$ cat src/rtl/lsu_pkg.sv
// lsu_pkg: shared definitions for the load/store controller.
//   - funct3 encodings for the supported access sizes
//   - lsu_state_t controller state encoding
//   - merge_word  : replace a byte/half lane of a memory word with store data
//   - extend_load : extract a byte/half lane and sign/zero extend it
//   - f3_legal    : which funct3 codes are meaningful for loads vs stores
//   - sat_inc16   : saturating 16-bit increment for the optional statistics
package lsu_pkg;

  localparam logic [2:0] F3_B  = 3'b000;
  localparam logic [2:0] F3_H  = 3'b001;
  localparam logic [2:0] F3_W  = 3'b010;
  localparam logic [2:0] F3_BU = 3'b100;
  localparam logic [2:0] F3_HU = 3'b101;

  typedef enum logic [1:0] {
    S_IDLE = 2'd0,
    S_RD   = 2'd1,
    S_WR   = 2'd2,
    S_RESP = 2'd3
  } lsu_state_t;

  // Unsigned variants only make sense for loads; a store carrying BU/HU is
  // treated as an illegal encoding.
  function automatic logic f3_legal(input logic [2:0] f3, input logic we);
    logic ok;
    case (f3)
      F3_B, F3_H, F3_W: ok = 1'b1;
      F3_BU, F3_HU:     ok = !we;
      default:          ok = 1'b0;
    endcase
    return ok;
  endfunction

  // Little-endian lane replacement. Byte lane = addr[1:0], half lane = addr[1].
  function automatic logic [31:0] merge_word(input logic [31:0] old_word,
                                             input logic [31:0] wdata,
                                             input logic [2:0]  f3,
                                             input logic [1:0]  lane);
    logic [31:0] w;
    w = old_word;
    case (f3)
      F3_B:    w[{lane, 3'b000} +: 8]      = wdata[7:0];
      F3_H:    w[{lane[1], 4'b0000} +: 16] = wdata[15:0];
      default: w = wdata;
    endcase
    return w;
  endfunction

  function automatic logic [31:0] extend_load(input logic [31:0] word,
                                              input logic [2:0]  f3,
                                              input logic [1:0]  lane);
    logic [7:0]  b;
    logic [15:0] h;
    logic [31:0] r;
    b = word[{lane, 3'b000} +: 8];
    h = word[{lane[1], 4'b0000} +: 16];
    case (f3)
      F3_B:    r = {{24{b[7]}}, b};
      F3_BU:   r = {24'h0, b};
      F3_H:    r = {{16{h[15]}}, h};
      F3_HU:   r = {16'h0, h};
      default: r = word;
    endcase
    return r;
  endfunction

  function automatic logic [15:0] sat_inc16(input logic [15:0] v);
    return (v == 16'hFFFF) ? v : v + 16'd1;
  endfunction

endpackage

$ cat src/rtl/lsu_align_chk.sv
// lsu_align_chk: combinational request error detection.
//   Flags an incoming request as erroneous when the funct3 code is illegal
//   (for its direction), when a half access is on an odd byte, when a word
//   access is not 4-byte aligned, or when the word index falls outside the
//   downstream memory.
// Ports:
//   funct3 [2:0]  access size / signedness code
//   we            1 = store, 0 = load
//   addr [AW-1:0] byte address
//   err           1 = request must be rejected without touching memory
module lsu_align_chk
  import lsu_pkg::*;
#(
  parameter int DEPTH_WORDS = 256,
  parameter int AW          = 32
) (
  input  logic [2:0]    funct3,
  input  logic          we,
  input  logic [AW-1:0] addr,
  output logic          err
);

  localparam logic [AW-1:0] DEPTH_L = AW'(DEPTH_WORDS);

  logic          legal;
  logic          misalign;
  logic          range_err;
  logic [AW-1:0] word_idx;

  always_comb begin
    legal    = f3_legal(funct3, we);
    misalign = 1'b0;
    case (funct3)
      F3_H, F3_HU: misalign = addr[0];
      F3_W:        misalign = |addr[1:0];
      default:     misalign = 1'b0;
    endcase
  end

  assign word_idx  = addr >> 2;
  assign range_err = (word_idx >= DEPTH_L);
  assign err       = !legal || misalign || range_err;

endmodule

$ cat src/rtl/lsu_ctrl.sv
// lsu_ctrl: load/store controller in front of a word-addressed single-cycle
// RAM (synchronous write, combinational read). Converts byte-addressed
// LB/LH/LW/LBU/LHU/SB/SH/SW requests into word accesses, doing
// read-modify-write for sub-word stores and sign/zero extension for loads.
//
// Optional build macro: LSU_STATS_EN adds saturating load/store/error
// counters (stat_loads, stat_stores, stat_errs).
//
// Ports:
//   clk, rst                 clock (rising edge), async active-high reset
//   req_valid / req_ready    request handshake, ready only in IDLE
//   req_we, req_funct3       direction and access size
//   req_addr, req_wdata      byte address, store data (low lane used)
//   resp_valid               one-cycle response pulse
//   resp_rdata, resp_err     extended load data (0 on store/error), error flag
//   mem_A, mem_WD, mem_we    word address, write word, write enable to memory
//   mem_RD                   combinational read word from memory
//
// state  | meaning
// -------+--------------------------------------------------------------
// IDLE   | ready for a request, mem_A = 0
// RD     | mem_A driven, memory word captured (load or sub-word store)
// WR     | mem_we high for exactly this cycle
// RESP   | resp_valid high with registered rdata/err
module lsu_ctrl
  import lsu_pkg::*;
#(
  parameter int DEPTH_WORDS = 256,
  parameter int AW          = 32
) (
  input  logic          clk,
  input  logic          rst,
  input  logic          req_valid,
  output logic          req_ready,
  input  logic          req_we,
  input  logic [2:0]    req_funct3,
  input  logic [AW-1:0] req_addr,
  input  logic [31:0]   req_wdata,
  output logic          resp_valid,
  output logic [31:0]   resp_rdata,
  output logic          resp_err,
  output logic [31:0]   mem_A,
  output logic [31:0]   mem_WD,
  output logic          mem_we,
`ifdef LSU_STATS_EN
  output logic [15:0]   stat_loads,
  output logic [15:0]   stat_stores,
  output logic [15:0]   stat_errs,
`endif
  input  logic [31:0]   mem_RD
);

  lsu_state_t  state;
  logic        we_q;
  logic [2:0]  f3_q;
  logic [1:0]  lane_q;
  logic [31:0] wdata_q;

  logic        chk_err;
  logic        accept;
  logic [31:0] req_word;

  lsu_align_chk #(
    .DEPTH_WORDS (DEPTH_WORDS),
    .AW          (AW)
  ) u_align_chk (
    .funct3 (req_funct3),
    .we     (req_we),
    .addr   (req_addr),
    .err    (chk_err)
  );

  assign accept   = req_valid && req_ready;
  assign req_word = 32'(req_addr >> 2);

  always_ff @(posedge clk or posedge rst) begin
    if (rst) begin
      state      <= S_IDLE;
      req_ready  <= 1'b1;
      resp_valid <= 1'b0;
      resp_rdata <= 32'h0;
      resp_err   <= 1'b0;
      mem_A      <= 32'h0;
      mem_WD     <= 32'h0;
      mem_we     <= 1'b0;
      we_q       <= 1'b0;
      f3_q       <= 3'b000;
      lane_q     <= 2'b00;
      wdata_q    <= 32'h0;
    end else begin
      case (state)
        S_IDLE: begin
          if (accept) begin
            we_q      <= req_we;
            f3_q      <= req_funct3;
            lane_q    <= req_addr[1:0];
            wdata_q   <= req_wdata;
            req_ready <= 1'b0;
            if (chk_err) begin
              // Rejected requests never reach memory; mem_A stays 0.
              state      <= S_RESP;
              resp_valid <= 1'b1;
              resp_err   <= 1'b1;
              resp_rdata <= 32'h0;
            end else if (req_we && (req_funct3 == F3_W)) begin
              // Full-word store needs no read, write goes out next cycle.
              state  <= S_WR;
              mem_A  <= req_word;
              mem_WD <= req_wdata;
              mem_we <= 1'b1;
            end else begin
              state <= S_RD;
              mem_A <= req_word;
            end
          end
        end

        S_RD: begin
          if (we_q) begin
            // mem_WD doubles as the captured word buffer with the lane merged.
            state  <= S_WR;
            mem_WD <= merge_word(mem_RD, wdata_q, f3_q, lane_q);
            mem_we <= 1'b1;
          end else begin
            state      <= S_RESP;
            resp_valid <= 1'b1;
            resp_err   <= 1'b0;
            resp_rdata <= extend_load(mem_RD, f3_q, lane_q);
          end
        end

        S_WR: begin
          state      <= S_RESP;
          mem_we     <= 1'b0;
          resp_valid <= 1'b1;
          resp_err   <= 1'b0;
          resp_rdata <= 32'h0;
        end

        S_RESP: begin
          state      <= S_IDLE;
          resp_valid <= 1'b0;
          resp_err   <= 1'b0;
          resp_rdata <= 32'h0;
          mem_A      <= 32'h0;
          mem_WD     <= 32'h0;
          req_ready  <= 1'b1;
        end

        default: begin
          state     <= S_IDLE;
          mem_we    <= 1'b0;
          req_ready <= 1'b1;
        end
      endcase
    end
  end

`ifdef LSU_STATS_EN
  // An errored store counts only as an error, never as a store.
  always_ff @(posedge clk or posedge rst) begin
    if (rst) begin
      stat_loads  <= 16'h0;
      stat_stores <= 16'h0;
      stat_errs   <= 16'h0;
    end else if (state == S_RESP) begin
      if (resp_err)
        stat_errs <= sat_inc16(stat_errs);
      else if (we_q)
        stat_stores <= sat_inc16(stat_stores);
      else
        stat_loads <= sat_inc16(stat_loads);
    end
  end
`endif

endmodule

$ cat config.mk
export PLATFORM = asap7
export DESIGN_NAME = lsu_ctrl
export DESIGN_NICKNAME = d
export VERILOG_FILES = /design/src/rtl/lsu_pkg.sv /design/src/rtl/lsu_align_chk.sv /design/src/rtl/lsu_ctrl.sv
export SDC_FILE = /design/constraint.sdc
export NUM_CORES = 1
export LEC_CHECK = 0
export BUFFER_PORTS_ARGS = -buffer_cell BUFx3_ASAP7_75t_R
export CAP_MARGIN = 20
export CORE_MARGIN = 1
export CORE_UTILIZATION = 31
export CORNER = TC
export DETAILED_ROUTE_END_ITERATION = 8
export PLACE_DENSITY_LB_ADDON = 0.25
export SLEW_MARGIN = 20
export SYNTH_ARGS = -nofsm -noshare
export SYNTH_HDL_FRONTEND = slang
export SYNTH_HIERARCHICAL = 1
export SYNTH_MINIMUM_KEEP_SIZE = 0
export SYNTH_SLANG_ARGS = --single-unit
$ cat constraint.sdc
# times in ps, capacitances in fF
create_clock -name clk -period 780 [get_ports clk]
set_input_delay 156 -clock clk [delete_from_list [all_inputs] [get_ports clk]]
set_output_delay 156 -clock clk [all_outputs]
set_load 2 [all_outputs]
==> run metrics, run 1 <==
Post-CTS Setup Bufs 0; TritonCTS clock tree done; Cell Area, Synth 121.2 um2; root buf cell BUFx4; DRT antenna net count 0; RSZ-0062 raised after global routing no; area grow syn2layout 24.65%; core footprint 383.2 um2; Via density 7.147; first-pass GRT wire length 4.890 mm; actual slew at the worst max-slew pin 234.5 ps; WP data arrival 602 ps; clock slew at reported path FFs 16 ps; Worst-Skew Late Latency 85 ps; Congestion Overflow GR 0; M3 WL 1.471 mm; Detail Placement HPWL 2.404 mm; Via Count 9548; DRC errors left 0; Max Slew Vio Count 0; H-Tree Depth 4; Bufs and invs on worst path 2; Die W 21.77 um; routed wl M4 261 um; Initial Utilization 0.3162; placer congestion estimate 0.5687; IO buf count 200; vias in the first global route 8412; Slowest-stage cell, CP AO221x2; most instantiated cells after synthesis INVx1 (148), DFFASRHQNx1 (138), NAND2x1 (102), OA211x2 (96), OA21x2 (72); pwr dens 2939 nW/um2; Area contributors post-synth DFFASRHQNx1 (43%), OA211x2 (9.2%), NAND2x1 (7.4%), OA21x2 (6.1%), INVx1 (5.3%); row count 72; largest net degree at the start of global routing 88; CP Class input pin to register; die area 473.9 um2; kind of cell adding the most delay to the critical path simple AND/OR/NAND/NOR gates; Post-DP Area 143.7 um2; Avg Inst Size Synth 0.1372 um2; Slew headroom 0.2672; outcome finished, final reports clean; Max FO, Critical Path 37; # setup viols final 0; Die Y 21.77 um; minimum clock period 531.3 ps; synth warn 33; cts repair resizes 0; Max Root-Sink Buffers 2; leak pwr 0.1348 uW; final worst-path cycle share 0.6811; GRT Util Overall 0.08175; Max-cap violations 0; synth unique cells 33; endpoints failing hold 0; maximum VDD drop 1.104 mV; CP Launch Type input pin; top-count cell post-synth INVx1; diodes inserted 0; DRT Wirelength 3.271 mm; crit path cell chain BUFx3 -> OR4x1 -> OR5x1 -> OR3x1 -> OR5x1 -> AND2x2 -> AO21x1 -> AO221x2 -> BUFx6f -> AOI21x1 -> AOI22x1; share of cells above drive strength 1 0.3767; Hold Buf Count CTS 0; WL per Instance 2.448 um; post-synthesis sequential area ratio 0.4318; # IOs 203; Clock Sinks 138; max incr delay on CP 97 ps; #FFs+latches synth 138; Pre-antenna DRT Iters 5; final instance area 151.0 um2; top cell type's share of synthesized area 0.4318; Worst path most repeated cell OR5x1; wl on M2 1.385 mm; Critical Path Sink Type register; HP Class register to register; Max Fclk 1882 MHz; clock skew 5.866 ps; Synth Instances 883; Worst EP required 851 ps; Final nets 1282; Yosys top cell by area DFFASRHQNx1; fraction of registers with async set/reset 1.000; Num CTS Buffers 17; Fin Setup TNS 0 ps; Starting DRT DRC Count 197; Layout Utilization 0.3941; most common flop cell mapped by yosys DFFASRHQNx1
## where the power goes
part           internal, uW  total, uW  switching [uW]  leakage (uW)
Sequential              165        169            4.02        0.0258
Clock                   114        212            97.8       0.00743
Combinational          29.2       63.5            34.2         0.102
Total                   308        444             136         0.135
## state kept, by name, summed over array words and instances (netlist names), 2 cells and up
| name | cells |
|---|---|
| lane_q | 2 |
| state | 2 |
| resp_rdata | 32 |
| wdata_q | 32 |
| mem_WD | 32 |
| f3_q | 3 |
| mem_A | 30 |
## cell families (layout without fill, tap and decap cells)
logic type,Yosys count,count (layout),synth area share
flops,138,138,0.4318
other cells,2,140,0.0007220
buf+inv,226,397,0.1072
simple gates,188,188,0.1394
compound gates,329,329,0.3209
## stage by stage
stage	hold slack, ps	power (uW)	setup WS [ps]	instances
floorplan	54.79	215.6	98.93	1021
global placement	56.99	234.7	171.3	1300
detailed placement	57.38	234.5	166.1	1300
CTS	56.93	445.7	252.5	1332
global route	57.81	456.7	244.0	1336
finish	56.45	443.9	248.7	1336
## final timing paths
kind,startpoint,end,slack (ps),cells after the start
max in group asynchronous,rst,mem_WD[8],517,4
setup reg to reg,state[0],mem_WD[15],307,7
min in group asynchronous,rst,resp_rdata[10],78,2
hold reg to reg,resp_rdata[4],resp_rdata[4],56,1
hold / removal,resp_rdata[4],resp_rdata[4],56,1
setup / recovery,req_addr[16],mem_WD[15],249,11
## cell type report
class	count	area [um2]
fill	1978	232.1
multi-input combinational	517	55.78
sequential	138	52.31
timing repair buffer	215	19.89
inverter	150	6.678
tie	140	6.124
tap	144	4.199
clock buffer	20	3.951
clock inverter	12	2.085
## per-layer routing
metal	share of wire	GRT usage	vias to the layer above
M1	-	-	3490
M6	0	0	0
M2	0.42	0.2029	5379
M4	0.080	0.02608	144
M5	0.047	0.02902	0
M3	0.45	0.1458	535
M7	0	0	-
## cells in the final DEF (no fill, tap or decap), types with 11 or more instances in the layout
| cell type | count |
|---|---|
| NOR2x1 | 14 |
| NAND2x1 | 102 |
| AOI22x1 | 21 |
| OA21x2 | 72 |
| BUFx10 | 18 |
| BUFx3 | 209 |
| TIEHIx1 | 138 |
| OAI22x1 | 32 |
| AOI21x1 | 19 |
| INVx1 | 147 |
| OR3x1 | 31 |
| DFFASRHQNx1 | 138 |
| OR2x2 | 11 |
| AO21x1 | 48 |
| OA211x2 | 96 |
No activity file was read; power rests on OpenSTA's default activity.
==> inputs of run 2 (changes only) <==
==> constraint.sdc (replaced) <==
# times in ps, capacitances in fF
create_clock -name clk -period 547 [get_ports clk]
set_input_delay 109.4 -clock clk [delete_from_list [all_inputs] [get_ports clk]]
set_output_delay 109.4 -clock clk [all_outputs]
set_load 2 [all_outputs]
==> run 2 against run 1 <==
Sequential power increased by 42%. Non-clock buffer count is 6 higher. Final area is 0.60% higher. Total power increased by 40%. Die area did not move. Register-to-register slack worse by 160 ps. Clock power grew 37%. Combinational power up 43%. Via count up 0.98%. First-iteration DRC count is 64% higher. Critical path type unchanged.
==> run metrics, run 2 (synthesized netlist as in run 1, its figures left out) <==
Die W 21.77 um (unchanged); clock slew at reported path FFs 17 ps (about the same); root buf cell BUFx4; Max Slew Vio Count 0 (unchanged); final worst-path cycle share 0.8023; Total Power 622.0 uW (+40%); Max Fclk 2279 MHz; Max FO, Critical Path 12 (-68%); Max Root-Sink Buffers 2 (unchanged); area of the multi-input gates 55.78 um2 (unchanged); first-pass GRT wire length 4.909 mm (+0.39%); WP data arrival 510 ps (-92 ps); most common cell after layout, fill and taps aside BUFx3; DRT Wirelength 3.291 mm (+0.61%); Final nets 1288 (+0.47%); pwr dens 4094 nW/um2 (+39%); RSZ-0062 raised after global routing no; Clock Sinks 138 (unchanged); Via density 7.185 (+0.53%); Hold Buf Count CTS 0 (unchanged); cts repair resizes 0 (unchanged); Max-cap violations 0 (unchanged); core footprint 383.2 um2 (unchanged); die area 473.9 um2 (unchanged); Initial Utilization 0.3162 (unchanged); R2R Path Start f3_q[0]; endpoints failing hold 0 (unchanged); final setup margin 108.2 ps (-140.6 ps); DRT antenna net count 0 (unchanged); outcome finished, final reports clean; GRT Util Overall 0.08258 (+0.0008284); TritonCTS clock tree done; commonest cells after routing, fill and taps aside BUFx3 (212), INVx1 (147), DFFASRHQNx1 (138), TIEHIx1 (138), NAND2x1 (102); CP Launch Type input pin; reg2reg end resp_rdata[22]; minimum clock period 438.8 ps; # setup viols final 0 (unchanged); Worst-Skew Late Latency 87 ps (about the same); worst hold slack 30.57 ps (-25.89 ps); Slew headroom 0.4443 (+0.1772); row count 72 (unchanged); DRC errors left 0 (unchanged); placer congestion estimate 0.5772 (+1.5%); area grow syn2layout 25.39%; Detail Placement HPWL 2.461 mm (+2.4%); Fin Setup TNS 0 ps (unchanged); worst reg2reg path depth 5 (-2); largest net degree at the start of global routing 86 (-2.3%); # IOs 203 (unchanged); Worst EP required 618 ps (-233 ps); R2R setup slack 146 ps (-161 ps); Via Count 9642 (+0.98%); Fillers 2003 (+1.3%); Regs by FF count mem_WD: 32 flops, resp_rdata: 32 flops, wdata_q: 32 flops; H-Tree Depth 4 (unchanged); pre-CTS setup slack 29.11 ps (-137.0 ps); vias in the first global route 8512 (+1.2%); HP Class input pin to asynchronous set/reset pin; CP Class input pin to register; crit path cell chain BUFx3 -> OR4x1 -> OR5x1 -> OR3x1 -> OR5x1 -> AND2x2 -> AO21x1 -> AO221x2 -> BUFx3 -> AO21x1 -> OA21x2; actual slew at the worst max-slew pin 177.8 ps (-56.69 ps); area occupied by registers 52.31 um2 (unchanged); Starting DRT DRC Count 324 (+64%); IO buf count 200 (unchanged); Congestion Overflow GR 0 (unchanged); Num CTS Buffers 17 (unchanged); diodes inserted 0 (unchanged); Critical Path Sink Type register; max incr delay on CP 63 ps (-34 ps); share of cells above drive strength 1 0.3798 (+0.003122); Slowest-stage cell, CP AO221x2; Post-DP Area 144.7 um2 (+0.73%); WL per Instance 2.452 um (+0.16%); final instance area 151.9 um2 (+0.60%); leak pwr 0.1353 uW (+0.36%); clock skew 7.436 ps (+1.570 ps); maximum VDD drop 1.867 mV (+69%); Pre-antenna DRT Iters 4 (-1); Die Y 21.77 um (unchanged); Post-CTS Setup Bufs 0 (unchanged)
## run 2: changes by cell type in the layout (fill, tap and decap cells not counted), moves of 2 or more
| cell | before | now |
|---|---|---|
| BUFx6f | 2 | 6 |
| BUFx3 | 209 | 212 |
| INVx6 | 2 | 0 |
| INVx5 | 3 | 6 |
| CKINVDCx6p67 | 1 | 3 |
| INVx4 | 4 | 2 |
## run 2: where the power goes
part | total, uW | leakage [uW] | switching [uW] | internal [uW]
Sequential | 240 | 0.0258 | 5.56 | 234
Combinational | 91.0 | 0.102 | 49.0 | 41.8
Clock | 291 | 0.00702 | 145 | 146
Total | 622 | 0.135 | 200 | 422
## run 2: worst max-delay path by stage
stage	start	to	slack, ps	depth (start not counted)
6_report	req_addr[16]	mem_WD[0]	108	11
5_1_grt	req_addr[16]	mem_WD[0]	106	11
4_1_cts	req_addr[16]	mem_WD[0]	113	11
3_5_place_dp	req_addr[16]	mem_WD[1]	29	11
3_3_place_gp	req_addr[16]	mem_WD[7]	32	11
2_1_floorplan	req_addr[16]	mem_WD[10]	72	11
## run 2: cell type report
class | count | share of cell area
clock inverter | 15 | 0.02025
inverter | 150 | 0.04395
timing repair buffer | 221 | 0.1342
sequential | 138 | 0.3443
tap | 144 | 0.02764
tie | 140 | 0.04031
multi-input combinational | 517 | 0.3672
clock buffer | 17 | 0.02217
## run 2: worst max-delay path, delay by kind of cell
family,cells,cell delay (ps)
and+or+nand+nor,5,195
AOI/OAI and AO/OA,4,142
buffers and inverters,2,57
## run 2: metal layers
| layer | GRT usage | up-vias | wire length [um] |
|---|---|---|---|
| M1 | - | 3502 | - |
| M2 | 0.2026 | 5360 | 1343 |
| M3 | 0.1471 | 616 | 1472 |
| M4 | 0.02794 | 160 | 311 |
| M5 | 0.03046 | 4 | 162 |
| M6 | 0 | 0 | 0 |
| M7 | 0 | - | 0 |
## run 2: per-stage QoR
step,utilization,std cells
CTS,0.3945,1340
global route,0.3965,1342
finish,0.3965,1342
floorplan,-,1021
detailed placement,0.3777,1308
global placement,0.3777,1308
